[src/rtl/scale_pkg.sv]
// Shared types and address helpers for the scaler line-fetch path.
package scale_pkg;

   localparam int PIX_BYTES = 4;

   typedef enum logic [1:0] {
      IDLE,
      ISSUE,
      DRAIN,
      DONE
   } fetch_state_t;

   // Frame-buffer byte address of pixel (x, y): line in the upper half, x scaled to bytes below.
   function automatic logic [31:0] pix_addr(input logic [15:0] y, input logic [15:0] x);
      logic [15:0] xb;
      xb = x * 16'(PIX_BYTES);
      return {y, xb};
   endfunction

   // Limit a line index to the last line of the frame; the input is one bit wider so line+1 cannot wrap.
   function automatic logic [15:0] clamp_line(input logic [16:0] line, input logic [15:0] yres);
      logic [15:0] last;
      last = (yres == 16'd0) ? 16'd0 : yres - 16'd1;
      if (line > {1'b0, last}) begin
         return last;
      end
      return line[15:0];
   endfunction

endpackage

[src/rtl/rd_credit_cnt.sv]
// Tracks memory reads in flight and, after a frame restart, the reads still owed
// by the memory that must be swallowed before a new fetch may start.
module rd_credit_cnt #(
   parameter int MAX_OUT = 4
) (
   input  logic vin_clk,
   input  logic rst,
   input  logic abort,
   input  logic req_fire,
   input  logic rtn,
   output logic can_issue,
   output logic drop,
   output logic rtn_live,
   output logic rtn_spurious
);

   localparam int CW = $clog2(MAX_OUT + 1);

   logic [CW-1:0] out_cnt;
   logic [CW-1:0] drop_cnt;
   logic [CW-1:0] out_nx;
   logic [CW-1:0] drop_nx;
   logic          rtn_drop;

   assign drop         = (drop_cnt != '0);
   assign can_issue    = (out_cnt < CW'(MAX_OUT));
   assign rtn_live     = rtn && (out_cnt != '0) && !drop;
   assign rtn_drop     = rtn && drop;
   assign rtn_spurious = rtn && (out_cnt == '0) && !drop;

   // Next in-flight count, and the total still owed if this cycle is a frame restart.
   always_comb begin
      out_nx  = out_cnt + CW'(req_fire) - CW'(rtn_live);
      drop_nx = drop_cnt - CW'(rtn_drop);
      if (abort) begin
         drop_nx = drop_nx + out_nx;
      end
   end

   // Counter registers; a restart hands every live read over to the drop counter.
   always_ff @(posedge vin_clk or posedge rst) begin
      if (rst) begin
         out_cnt  <= '0;
         drop_cnt <= '0;
      end else begin
         out_cnt  <= abort ? '0 : out_nx;
         drop_cnt <= drop_nx;
      end
   end

endmodule

[src/rtl/line_fetch_server.sv]
// Responder for the scaler line-fetch handshake: reads a clamped line pair from
// the frame buffer and streams its pixels back in order, then pulses fetch_done.
module line_fetch_server
   import scale_pkg::*;
#(
   parameter int MAX_OUT = 4,
   parameter int DW      = 16,
   parameter int AW      = 32
) (
   input  logic          vin_clk,
   input  logic          rst,
   input  logic          frame_sync_n,
   input  logic [15:0]   vin_xres,
   input  logic [15:0]   vin_yres,
   input  logic          fetch_en,
   input  logic [15:0]   fetch_line,
   output logic          wr_ram_en,
   output logic [DW-1:0] ram_dat,
   output logic          fetch_done,
   output logic          busy,
   output logic          mem_rd_en,
   output logic [AW-1:0] mem_rd_addr,
   input  logic          mem_rd_ready,
   input  logic          mem_rd_valid,
   input  logic [DW-1:0] mem_rd_dat,
   output logic          err
);

   fetch_state_t state;
   fetch_state_t state_next;

   logic [15:0] y0;
   logic [15:0] y1;
   logic [15:0] xres;
   logic [15:0] x;
   logic        line_sel;
   logic [16:0] beat_cnt;
   logic [31:0] cur_addr;

   logic abort;
   logic accept;
   logic req_fire;
   logic x_wrap;
   logic can_issue;
   logic drop;
   logic rtn_live;
   logic rtn_spurious;

   assign abort       = !frame_sync_n;
   assign accept      = (state == IDLE) && fetch_en && !drop && !abort;
   assign mem_rd_en   = (state == ISSUE) && can_issue && !abort;
   assign req_fire    = mem_rd_en && mem_rd_ready;
   assign x_wrap      = (x == xres - 16'd1);
   assign cur_addr    = pix_addr(line_sel ? y1 : y0, x);
   assign mem_rd_addr = (state == ISSUE) ? AW'(cur_addr) : '0;
   assign busy        = (state != IDLE);
   assign fetch_done  = (state == DONE);

   rd_credit_cnt #(
      .MAX_OUT(MAX_OUT)
   ) u_credit (
      .vin_clk     (vin_clk),
      .rst         (rst),
      .abort       (abort),
      .req_fire    (req_fire),
      .rtn         (mem_rd_valid),
      .can_issue   (can_issue),
      .drop        (drop),
      .rtn_live    (rtn_live),
      .rtn_spurious(rtn_spurious)
   );

   // State register.
   always_ff @(posedge vin_clk or posedge rst) begin
      if (rst) begin
         state <= IDLE;
      end else begin
         state <= state_next;
      end
   end

   // Next-state logic; a frame restart always returns to IDLE.
   always_comb begin
      state_next = state;
      case (state)
         IDLE: begin
            if (accept) begin
               state_next = (vin_xres == 16'd0) ? DONE : ISSUE;
            end
         end
         ISSUE: begin
            if (req_fire && line_sel && x_wrap) begin
               state_next = DRAIN;
            end
         end
         DRAIN: begin
            if (beat_cnt == {xres, 1'b0}) begin
               state_next = DONE;
            end
         end
         DONE: begin
            state_next = IDLE;
         end
         default: begin
            state_next = IDLE;
         end
      endcase
      if (abort) begin
         state_next = IDLE;
      end
   end

   // Request bookkeeping: latch the clamped line pair, walk x across both lines, count beats.
   always_ff @(posedge vin_clk or posedge rst) begin
      if (rst) begin
         y0       <= '0;
         y1       <= '0;
         xres     <= '0;
         x        <= '0;
         line_sel <= 1'b0;
         beat_cnt <= '0;
      end else if (abort) begin
         x        <= '0;
         line_sel <= 1'b0;
         beat_cnt <= '0;
      end else begin
         if (accept) begin
            y0       <= clamp_line({1'b0, fetch_line}, vin_yres);
            y1       <= clamp_line({1'b0, fetch_line} + 17'd1, vin_yres);
            xres     <= vin_xres;
            x        <= '0;
            line_sel <= 1'b0;
            beat_cnt <= '0;
         end
         if (req_fire) begin
            if (x_wrap) begin
               x        <= '0;
               line_sel <= !line_sel;
            end else begin
               x <= x + 16'd1;
            end
         end
         if (rtn_live) begin
            beat_cnt <= beat_cnt + 17'd1;
         end
      end
   end

   // Return path: forward live read data one cycle later and flag returns nobody asked for.
   always_ff @(posedge vin_clk or posedge rst) begin
      if (rst) begin
         wr_ram_en <= 1'b0;
         ram_dat   <= '0;
         err       <= 1'b0;
      end else begin
         if (rtn_spurious) begin
            err <= 1'b1;
         end
         if (abort) begin
            wr_ram_en <= 1'b0;
            ram_dat   <= '0;
         end else begin
            wr_ram_en <= rtn_live;
            if (rtn_live) begin
               ram_dat <= mem_rd_dat;
            end
         end
      end
   end

endmodule

[config.mk]
export PLATFORM = asap7
export DESIGN_NAME = line_fetch_server
export DESIGN_NICKNAME = d
export VERILOG_FILES = /design/src/rtl/scale_pkg.sv /design/src/rtl/rd_credit_cnt.sv /design/src/rtl/line_fetch_server.sv
export SDC_FILE = /design/constraint.sdc
export NUM_CORES = 1
export LEC_CHECK = 0
export ABC_AREA = 1
export BUFFER_PORTS_ARGS = -buffer_cell BUFx3_ASAP7_75t_R
export CAP_MARGIN = 10
export CORE_MARGIN = 1.5
export CORE_UTILIZATION = 54
export CORNER = WC
export DETAILED_ROUTE_END_ITERATION = 10
export GPL_TIMING_DRIVEN = 0
export PLACE_DENSITY = 0.87
export SLEW_MARGIN = 20
export SYNTH_ARGS = -nofsm -noshare
export SYNTH_HDL_FRONTEND = slang
export SYNTH_HIERARCHICAL = 1
export SYNTH_MINIMUM_KEEP_SIZE = 0
export SYNTH_SLANG_ARGS = --single-unit
[constraint.sdc]
# times in ps, capacitances in fF
create_clock -name vin_clk -period 700 [get_ports vin_clk]
set_input_delay 140 -clock vin_clk [delete_from_list [all_inputs] [get_ports vin_clk]]
set_output_delay 140 -clock vin_clk [all_outputs]
set_load 2 [all_outputs]
==> flow_metrics.env, run 1 <==
export IMPL_start_util=0.549
export IMPL_die_x_um=18.3
export IMPL_place_inst=1324
export IMPL_clock_root_buffer="BUFx4"
export IMPL_num_io_pins=123
export IMPL_wl_m2_um=824
export IMPL_cts_tree="built"
export IMPL_highest_layer="M5"
export IMPL_clock_sinks=108
export IMPL_drc=0
export IMPL_synth_top_cell_by_area="DFFASRHQNx1"
export IMPL_setup_violations=0
export IMPL_hold_slack_ps=47.7
export IMPL_grt_pass1_vias=8299
export IMPL_fin_crit_sh=0.963
export IMPL_ctsHtreeMaxLevel=3
export IMPL_row_count=56
export IMPL_fin_tns_setup_ps=0
export IMPL_reg2reg_from="state[1]"
export IMPL_r2r_cells=15
export IMPL_fp_dieH_um=18.3
export IMPL_dp_hpwl_um=2040
export IMPL_route_antenna_remaining_nets=0
export IMPL_drive_above_1_share=0.337
export IMPL_syn_area_um2=127
export IMPL_drt_vias_per_instance=6.56
export IMPL_reg2reg_setup_slack_ps=26
export IMPL_power_leakage_nw=1590
export IMPL_ctsHoldBuffers=0
export IMPL_dr_pass1_iters=3
export IMPL_end_kind="flip-flop"
export IMPL_port_buffers=113
export IMPL_ys_warn_count=33
export IMPL_ys_seq_elements=108
export IMPL_cts_buffer_depth=2
export IMPL_syn2layout_area_growth_pct=17.0
export IMPL_maxCapViolCount=0
export IMPL_synth_top_area_frac=0.323
export IMPL_power_density_nw_per_um2=4270
export IMPL_path_clk_slew_ps=49
export IMPL_nets=1303
export IMPL_ir_worst_vdd_uv=2270
export IMPL_max_freq_mhz=1480
export IMPL_finalHoldViolCount=0
export IMPL_stdcell_count=1348
export IMPL_routabilityCongestion=0.571
export IMPL_final_area_um2=149
export IMPL_worst_pin_slew_ps=140
export IMPL_drt_iter0_drc=157
export IMPL_grt_pass1_wl_um=4010
export IMPL_p_total_mw=0.635
export IMPL_coreArea_um2=231
export IMPL_wl_m3_um=1270
export IMPL_path_max_fanout=10
export IMPL_diodes=0
export IMPL_async_reset_ff_frac=1.00
export IMPL_clock_skew_ps=8.82
export IMPL_drt_total_wl_um=2410
export IMPL_drv_slew=0
export IMPL_wl_per_cell_um=1.79
export IMPL_yosysUniqueCellTypes=40
export IMPL_status="completed"
export IMPL_required_ps=775
export IMPL_cp_start_kind="flip-flop"
export IMPL_hp_class="input port to async pin"
export IMPL_synth_flop_cell="DFFASRHQNx1"
export IMPL_wl_m4_um=234
export IMPL_rsz0062_at_grt="no"
export IMPL_r2r_end="u_credit/drop_cnt[2]"
export IMPL_synth_area_leaders="DFFASRHQNx1, OAI21x1, NAND2x1, XOR2x2, NOR2x1"
export IMPL_grt_ovfl_total=0
export IMPL_die_area_um2=336
export IMPL_avgSynthCellArea_um2=0.128
export IMPL_arrival_ps=750
export IMPL_post_route_min_period_ps=674
export IMPL_dr_total_vias=8839
export IMPL_cts_buffers=9
export IMPL_dpl_cell_area_um2=146
export IMPL_grt_start_max_net_pins=33
export IMPL_clock_latency_ps=100
export IMPL_crit_type="flip-flop to flip-flop"
export IMPL_max_slew_margin_rel=0.561
export IMPL_seq_area_frac_synth=0.323
export IMPL_syn_inst=989
export IMPL_grt_use_total=0.0885
==> state kept, by name, indices dropped and copies added, names as in the netlist <==
register,count
beat_cnt,17
err,1
line_sel,1
ram_dat,16
state,2
u_credit/drop_cnt,3
u_credit/out_cnt,3
wr_ram_en,1
x,16
xres,16
y0,16
y1,16
==> per-stage QoR <==
step,util,worst slack (ps)
3_5_place_dp,0.630,-47.4
2_1_floorplan,-,18.1
5_1_grt,0.643,4.28
3_3_place_gp,0.626,-75.6
4_1_cts,0.641,3.48
6_report,0.643,25.6
==> report_power, final <==
group	internal [mW]	switching [mW]
clock	0.0312	0.0476
sequential	0.170	0.0348
combinational	0.179	0.171
total	0.380	0.253
==> area by class of cell <==
cell class	count	area, um2
fill	1198	82.5
multi-input combinational	668	74.1
sequential	108	40.9
timing repair buffer	124	11.4
inverter	148	6.59
buffer	62	5.28
tie	110	4.81
tap	112	3.27
clock buffer	13	1.44
clock inverter	3	0.729
==> cells in the final DEF (no fill, tap or decap), types with 18 or more instances in the layout <==
cell         instances
AND3x1              36
AOI21x1             30
BUFx2               57
NAND2x1            110
TIEHIx1            108
BUFx3              121
AND2x2              52
NOR2x1              80
OR2x2               18
INVx1              143
XOR2x2              55
XNOR2x2             24
OAI21x1             92
AO21x1              33
DFFASRHQNx1        108
==> worst max-delay path, cell delays in order (launching register included) <==
cell         delay, ps
DFFASRHQNx1         88
BUFx3               46
AND3x2              55
AND3x1              38
BUFx2               48
INVx1               34
AOI21x1             34
FAx1                91
INVx1               40
FAx1                39
INVx1               30
NAND2x1             27
NAND2x1             22
NOR2x1              23
NAND2x1             17
NAND2x1             16
==> Yosys cell counts (4+ instances only) <==
| cell type | n |
|---|---|
| INVx1 | 145 |
| NAND2x1 | 110 |
| DFFASRHQNx1 | 108 |
| OAI21x1 | 92 |
| NOR2x1 | 80 |
| XOR2x2 | 55 |
| AND2x2 | 52 |
| BUFx2 | 49 |
| AND3x1 | 37 |
| AO21x1 | 33 |
| AOI21x1 | 30 |
| XNOR2x2 | 24 |
| OR2x2 | 18 |
| AO22x1 | 17 |
| OA211x2 | 17 |
| OAI22x1 | 16 |
| NAND3x1 | 12 |
| NAND2x2 | 10 |
| NOR2x2 | 10 |
| OA21x2 | 10 |
| OR3x1 | 10 |
| AND2x4 | 8 |
| AND4x1 | 7 |
| BUFx3 | 7 |
| OR4x1 | 5 |
| NOR3x1 | 4 |
==> kinds of logic (layout without fill, tap and decap cells) <==
logic type | count (synthesis) | count (layout) | share of synthesized area
AOI/OAI and AO/OA | 217 | 217 | 0.197
adders and majority gates | 4 | 4 | 0.00528
buffers and inverters | 210 | 350 | 0.0927
other | 3 | 110 | 0.00103
xor gates and xnor gates | 80 | 80 | 0.101
and+or+nand+nor | 367 | 367 | 0.280
DFF | 108 | 108 | 0.323
==> worst max-delay path by stage <==
stage	endpoint	cells past startpoint	slack (ps)	startpoint
6_report	u_credit/drop_cnt[2]	15	26	state[1]
5_1_grt	u_credit/drop_cnt[2]	15	4	state[1]
4_1_cts	u_credit/drop_cnt[2]	15	3	state[1]
3_5_place_dp	u_credit/drop_cnt[2]	15	-47	state[0]
3_3_place_gp	y1[1]	2	-76	rst
2_1_floorplan	u_credit/drop_cnt[2]	15	18	state[0]
==> repair_timing <==
action	4_1_cts	5_1_grt
setup buffers	3	5
setup endpoints to repair	11	13
pin swaps	1	2
resized for setup	2	2
==> routing by layer <==
| metal | track usage | vias to the layer above |
|---|---|---|
| M3 | 0.191 | 470 |
| M4 | 0.0232 | 86 |
| M2 | 0.193 | 4793 |
| M7 | 0 | - |
| M1 | - | 3490 |
| M5 | 0.0219 | 0 |
| M6 | 0 | 0 |
Note: power is estimated with default switching activity, not from simulation.
==> run 2, diff against run 1 <==
--- a/config.mk
+++ b/config.mk
@@ -8,12 +8,12 @@
 export ABC_AREA = 1
 export BUFFER_PORTS_ARGS = -buffer_cell BUFx3_ASAP7_75t_R
 export CAP_MARGIN = 10
+export CORE_ASPECT_RATIO = 1.25
 export CORE_MARGIN = 1.5
-export CORE_UTILIZATION = 54
+export CORE_UTILIZATION = 50
 export CORNER = WC
 export DETAILED_ROUTE_END_ITERATION = 10
-export GPL_TIMING_DRIVEN = 0
-export PLACE_DENSITY = 0.87
+export PLACE_DENSITY = 0.83
 export SLEW_MARGIN = 20
 export SYNTH_ARGS = -nofsm -noshare
 export SYNTH_HDL_FRONTEND = slang
==> flow_metrics.env, run 2 (synthesized netlist as in run 1, its figures left out) <==
export IMPL_status="completed"
export IMPL_drt_total_wl_um=2400
export IMPL_hp_class="input port to async pin"
export IMPL_dp_hpwl_um=2010
export IMPL_nets=1308
export IMPL_path_depth=14
export IMPL_setup_worst_path_end="u_credit/drop_cnt[2]"
export IMPL_start_util=0.509
export IMPL_clock_sinks=108
export IMPL_top_register="beat_cnt"
export IMPL_ctsHoldBuffers=0
export IMPL_grt_pass1_wl_um=3930
export IMPL_reg2reg_from="state[0]"
export IMPL_power_density_nw_per_um2=4220
export IMPL_finalHoldViolCount=0
export IMPL_drt_iter0_drc=128
export IMPL_place_inst=1353
export IMPL_final_common_cell="INVx1"
export IMPL_largest_register_ffs=17
export IMPL_ir_worst_vdd_uv=1410
export IMPL_syn2layout_area_growth_pct=17.2
export IMPL_clock_latency_ps=100
export IMPL_cp_start_kind="flip-flop"
export IMPL_max_freq_mhz=1530
export IMPL_dpl_cell_area_um2=146
export IMPL_worst_pin_slew_ps=229
export IMPL_nFillCells=1266
export IMPL_dr_total_vias=8658
export IMPL_fin_crit_sh=0.933
export IMPL_path_clk_slew_ps=45
export IMPL_maxCapViolCount=0
export IMPL_crit_path_max_incr_delay_ps=121
export IMPL_routabilityCongestion=0.558
export IMPL_die_area_um2=359
export IMPL_crit_chain="INVx1 -> AND3x1 -> AND3x1 -> INVx1 -> AOI21x1 -> FAx1 -> INVx1 -> FAx1 -> INVx1 -> NAND2x1 -> NAND2x1 -> NOR2x1 -> NAND2x1 -> NAND2x1"
export IMPL_drv_slew=0
export IMPL_hold_slack_ps=42.2
export IMPL_fp_dieH_um=20.8
export IMPL_coreArea_um2=249
export IMPL_stdcell_count=1371
export IMPL_setup_violations=0
export IMPL_crit_start="state[0]"
export IMPL_end_kind="flip-flop"
export IMPL_route_antenna_remaining_nets=0
export IMPL_path_buf_inv=4
export IMPL_ctsResizeCount=0
export IMPL_dr_pass1_iters=4
export IMPL_rsz0062_at_grt="no"
export IMPL_post_route_min_period_ps=653
export IMPL_final_util=0.597
export IMPL_clock_skew_ps=7.27
export IMPL_path_max_fanout=4
export IMPL_max_slew_margin_rel=0.283
export IMPL_reg2reg_setup_slack_ps=47
export IMPL_arrival_ps=725
export IMPL_power_leakage_nw=1560
export IMPL_clock_root_buffer="BUFx4"
export IMPL_drt_vias_per_instance=6.32
export IMPL_cts_buffer_depth=2
export IMPL_cts_setup_buffers=0
export IMPL_final_area_um2=149
export IMPL_path_delay_family="simple AND/OR/NAND/NOR gates"
export IMPL_cp_slowest_cell="DFFASRHQNx1"
export IMPL_cts_buffers=9
export IMPL_cts_tree="built"
export IMPL_r2r_end="u_credit/drop_cnt[2]"
export IMPL_row_count=65
export IMPL_drive_above_1_share=0.338
export IMPL_drc=0
export IMPL_die_x_um=17.2
export IMPL_grt_use_total=0.0825
export IMPL_grt_start_max_net_pins=66
export IMPL_ctsHtreeMaxLevel=3
export IMPL_required_ps=772
export IMPL_wl_per_cell_um=1.75
export IMPL_num_io_pins=123
export IMPL_grt_ovfl_total=0
export IMPL_diodes=0
export IMPL_grt_pass1_vias=8454
export IMPL_final_cell_mix="INVx1, BUFx3, NAND2x1, DFFASRHQNx1, TIEHIx1"
export IMPL_r2r_cells=14
export IMPL_crit_type="flip-flop to flip-flop"
export IMPL_port_buffers=120
[run 2: per-stage QoR]
| stage | total power [mW] | setup slack [ps] | TNS [ps] |
|---|---|---|---|
| 2_1_floorplan | 0.495 | 18.1 | 0 |
| 3_3_place_gp | 0.544 | -3.80 | -29.8 |
| 3_5_place_dp | 0.549 | -20.6 | -212 |
| 4_1_cts | 0.630 | 48.4 | 0 |
| 5_1_grt | 0.654 | 19.7 | 0 |
| 6_report | 0.628 | 47.0 | 0 |
[run 2: power breakdown]
group | internal (mW) | total [mW] | switching [mW] | leakage [nW]
logic | 0.172 | 0.341 | 0.168 | 1300
clock network | 0.0364 | 0.0820 | 0.0456 | 32.8
registers | 0.170 | 0.206 | 0.0357 | 226
[run 2: final cells by class]
class                           count  area [um2]  area share
Clock buffer                       14        1.72      0.0116
Clock inverter                      2       0.175     0.00118
Inverter                          148        6.58      0.0442
Multi-Input combinational cell    668        74.1       0.498
Sequential cell                   108        40.9       0.275
Tap cell                          130        3.79      0.0255
Tie cell                          110        4.81      0.0323
Timing Repair Buffer              191        16.7       0.112
[run 2: worst min-delay path by stage]
stage                                to  slack, ps  cells after the start
finish                         state[1]         42                      2
global placement                 y0[15]         84                      1
detailed placement               y0[15]         84                      1
CTS                 u_credit/out_cnt[2]         48                      2
global route                   state[0]         33                      2
floorplan                        y0[15]         80                      1
[run 2: layer usage]
| metal | vias up | track usage | wire length, um |
|---|---|---|---|
| M7 | - | 0 | 0 |
| M3 | 369 | 0.188 | 1320 |
| M5 | 0 | 0.0245 | 89 |
| M6 | 0 | 0 | 0 |
| M2 | 4710 | 0.166 | 811 |
| M1 | 3499 | - | - |
| M4 | 80 | 0.0183 | 178 |
[run 2: worst reg2reg max path: stages, from the launching register on]
cell and delay, ps:
DFFASRHQNx1 121, INVx1 32, AND3x1 52, AND3x1 46, INVx1 25, AOI21x1 40
FAx1 100, INVx1 40, FAx1 39, INVx1 31, NAND2x1 27, NAND2x1 22
NOR2x1 20, NAND2x1 16, NAND2x1 16
==> run 3, diff against run 2 <==
--- a/config.mk
+++ b/config.mk
@@ -8,7 +8,7 @@
 export ABC_AREA = 1
 export BUFFER_PORTS_ARGS = -buffer_cell BUFx3_ASAP7_75t_R
 export CAP_MARGIN = 10
-export CORE_ASPECT_RATIO = 1.25
+export CORE_ASPECT_RATIO = 1.2
 export CORE_MARGIN = 1.5
 export CORE_UTILIZATION = 50
 export CORNER = WC
==> flow_metrics.env, run 3 (synthesized netlist as in run 1, its figures left out) <==
export IMPL_status="completed"
export IMPL_dpl_cell_area_um2=146
export IMPL_top_register="beat_cnt"
export IMPL_fp_dieH_um=20.5
export IMPL_post_route_min_period_ps=668
export IMPL_cp_start_kind="flip-flop"
export IMPL_max_slew_margin_rel=0.327
export IMPL_required_ps=772
export IMPL_finalHoldViolCount=0
export IMPL_grtUsagem4=0.0173
export IMPL_ir_worst_vdd_uv=1840
export IMPL_nFillCells=1269
export IMPL_drv_slew=0
export IMPL_m2_usage=0.173
export IMPL_grt_use_total=0.0824
export IMPL_crit_chain="INVx1 -> AND3x1 -> AND3x1 -> INVx1 -> AOI21x1 -> FAx1 -> INVx1 -> FAx1 -> INVx1 -> NAND2x1 -> NAND2x1 -> NOR2x1 -> NAND2x1 -> NAND2x1"
export IMPL_largest_register_ffs=17
export IMPL_cts_buffers=9
export IMPL_ctsHoldBuffers=0
export IMPL_setup_violations=0
export IMPL_clock_sinks=108
export IMPL_power_density_nw_per_um2=4200
export IMPL_coreArea_um2=251
export IMPL_final_area_um2=148
export IMPL_drt_vias_per_instance=6.32
export IMPL_dr_pass1_iters=6
export IMPL_crit_path_max_incr_delay_ps=122
export IMPL_dp_hpwl_um=1980
export IMPL_gr_usage_m3=0.183
export IMPL_num_io_pins=123
export IMPL_p_clk_frac=0.119
export IMPL_end_kind="flip-flop"
export IMPL_nets=1306
export IMPL_final_common_cell="INVx1"
export IMPL_path_max_fanout=4
export IMPL_arrival_ps=741
export IMPL_start_util=0.506
export IMPL_row_count=64
export IMPL_fin_crit_sh=0.955
export IMPL_hold_slack_ps=49.1
export IMPL_drc=0
export IMPL_die_area_um2=359
export IMPL_clock_skew_ps=8.26
export IMPL_route_antenna_remaining_nets=0
export IMPL_p_sw_frac=0.404
export IMPL_path_clk_slew_ps=47
export IMPL_p_int_mw=0.369
export IMPL_power_leakage_nw=1550
export IMPL_maxCapViolCount=0
export IMPL_wl_per_cell_um=1.73
export IMPL_diodes=0
export IMPL_crit_type="flip-flop to flip-flop"
export IMPL_grt_ovfl_total=0
export IMPL_port_buffers=120
export IMPL_p_comb_frac=0.555
export IMPL_hp_class="input port to async pin"
export IMPL_grt_start_max_net_pins=63
export IMPL_top_usage_layer="M3"
export IMPL_die_x_um=17.5
export IMPL_max_freq_mhz=1500
export IMPL_cts_buffer_depth=2
export IMPL_drt_iter0_drc=174
export IMPL_ctsHtreeMaxLevel=3
export IMPL_path_buf_inv=4
export IMPL_path_delay_family="simple AND/OR/NAND/NOR gates"
export IMPL_cts_tree="built"
export IMPL_routabilityCongestion=0.572
export IMPL_final_cell_mix="INVx1, BUFx3, NAND2x1, DFFASRHQNx1, TIEHIx1"
export IMPL_dr_total_vias=8641
export IMPL_drt_total_wl_um=2370
export IMPL_grt_pass1_wl_um=3890
export IMPL_rsz0062_at_grt="no"
export IMPL_p_sw_mw=0.252
export IMPL_clock_latency_ps=101
export IMPL_syn2layout_area_growth_pct=16.6
export IMPL_clock_root_buffer="BUFx4"
export IMPL_grt_pass1_vias=8379
export IMPL_power_frac_seq=0.326
export IMPL_drive_above_1_share=0.337
export IMPL_cp_slowest_cell="DFFASRHQNx1"
export IMPL_worst_pin_slew_ps=215
[run 3: changes by cell type in the layout (fill, tap and decap cells not counted), sizes merged]
cell  before  now
BUF      205  200
INV      150  153
[run 3: repair_timing]
item                       4_1_cts  5_1_grt
setup buffers                    0        2
gates resized for setup          0        0
setup endpoints to repair        0        8
[run 3: final cells by class]
cell class              count  area [um2]  area share
tie cells                 110        4.81      0.0325
repair buffers            189        16.3       0.110
well taps                 128        3.73      0.0252
flip-flops and latches    108        40.9       0.277
multi-input cells         668        74.1       0.500
clock buffers              11        1.17     0.00788
clock inverters             5       0.437     0.00296
inverters                 148        6.58      0.0444
[run 3: worst register-to-register path, stage delays in order, from the launching register on]
cell,delay [ps]
DFFASRHQNx1,122
INVx1,32
AND3x1,53
AND3x1,47
INVx1,25
AOI21x1,40
FAx1,104
INVx1,41
FAx1,39
INVx1,30
NAND2x1,27
NAND2x1,22
NOR2x1,24
NAND2x1,17
NAND2x1,17
[run 3: through the flow]
stage                     worst slack, ps  TNS (ps)  total power [mW]  instances   util
after detailed placement            -2.74     -14.7             0.552       1349  0.583
after CTS                            22.1         0             0.624       1365  0.589
after global routing                 5.76         0             0.648       1367  0.590
after floorplan                      18.1         0             0.495       1096      -
final                                31.6         0             0.622       1367  0.590
after global placement               8.95         0             0.547       1349  0.583
[run 3: power by group through the flow]
stage	clock network, mW	logic, mW	registers, mW
2_1_floorplan	0	0.290	0.206
3_3_place_gp	0	0.341	0.205
3_5_place_dp	0	0.346	0.207
4_1_cts	0.0746	0.347	0.203
5_1_grt	0.0795	0.363	0.205
6_report	0.0743	0.345	0.203
[run 3: path summary, 6_finish.rpt]
check | startpoint | end | slack [ps] | cells after the start
min in group vin_clk | vin_xres[7] | xres[7] | 61 | 2
hold / removal | rst | u_credit/out_cnt[0] | 49 | 2
max in group asynchronous | rst | y1[3] | 427 | 3
hold reg to reg | y0[15] | y0[15] | 83 | 1
setup / recovery | state[0] | u_credit/drop_cnt[2] | 32 | 14
setup reg to reg | state[0] | u_credit/drop_cnt[2] | 32 | 14
[run 3: layer usage]
layer | wire [um] | vias up
M3 | 1290 | 408
M5 | 86 | 0
M4 | 181 | 83
M2 | 809 | 4654
M7 | 0 | -
M6 | 0 | 0
M1 | - | 3496
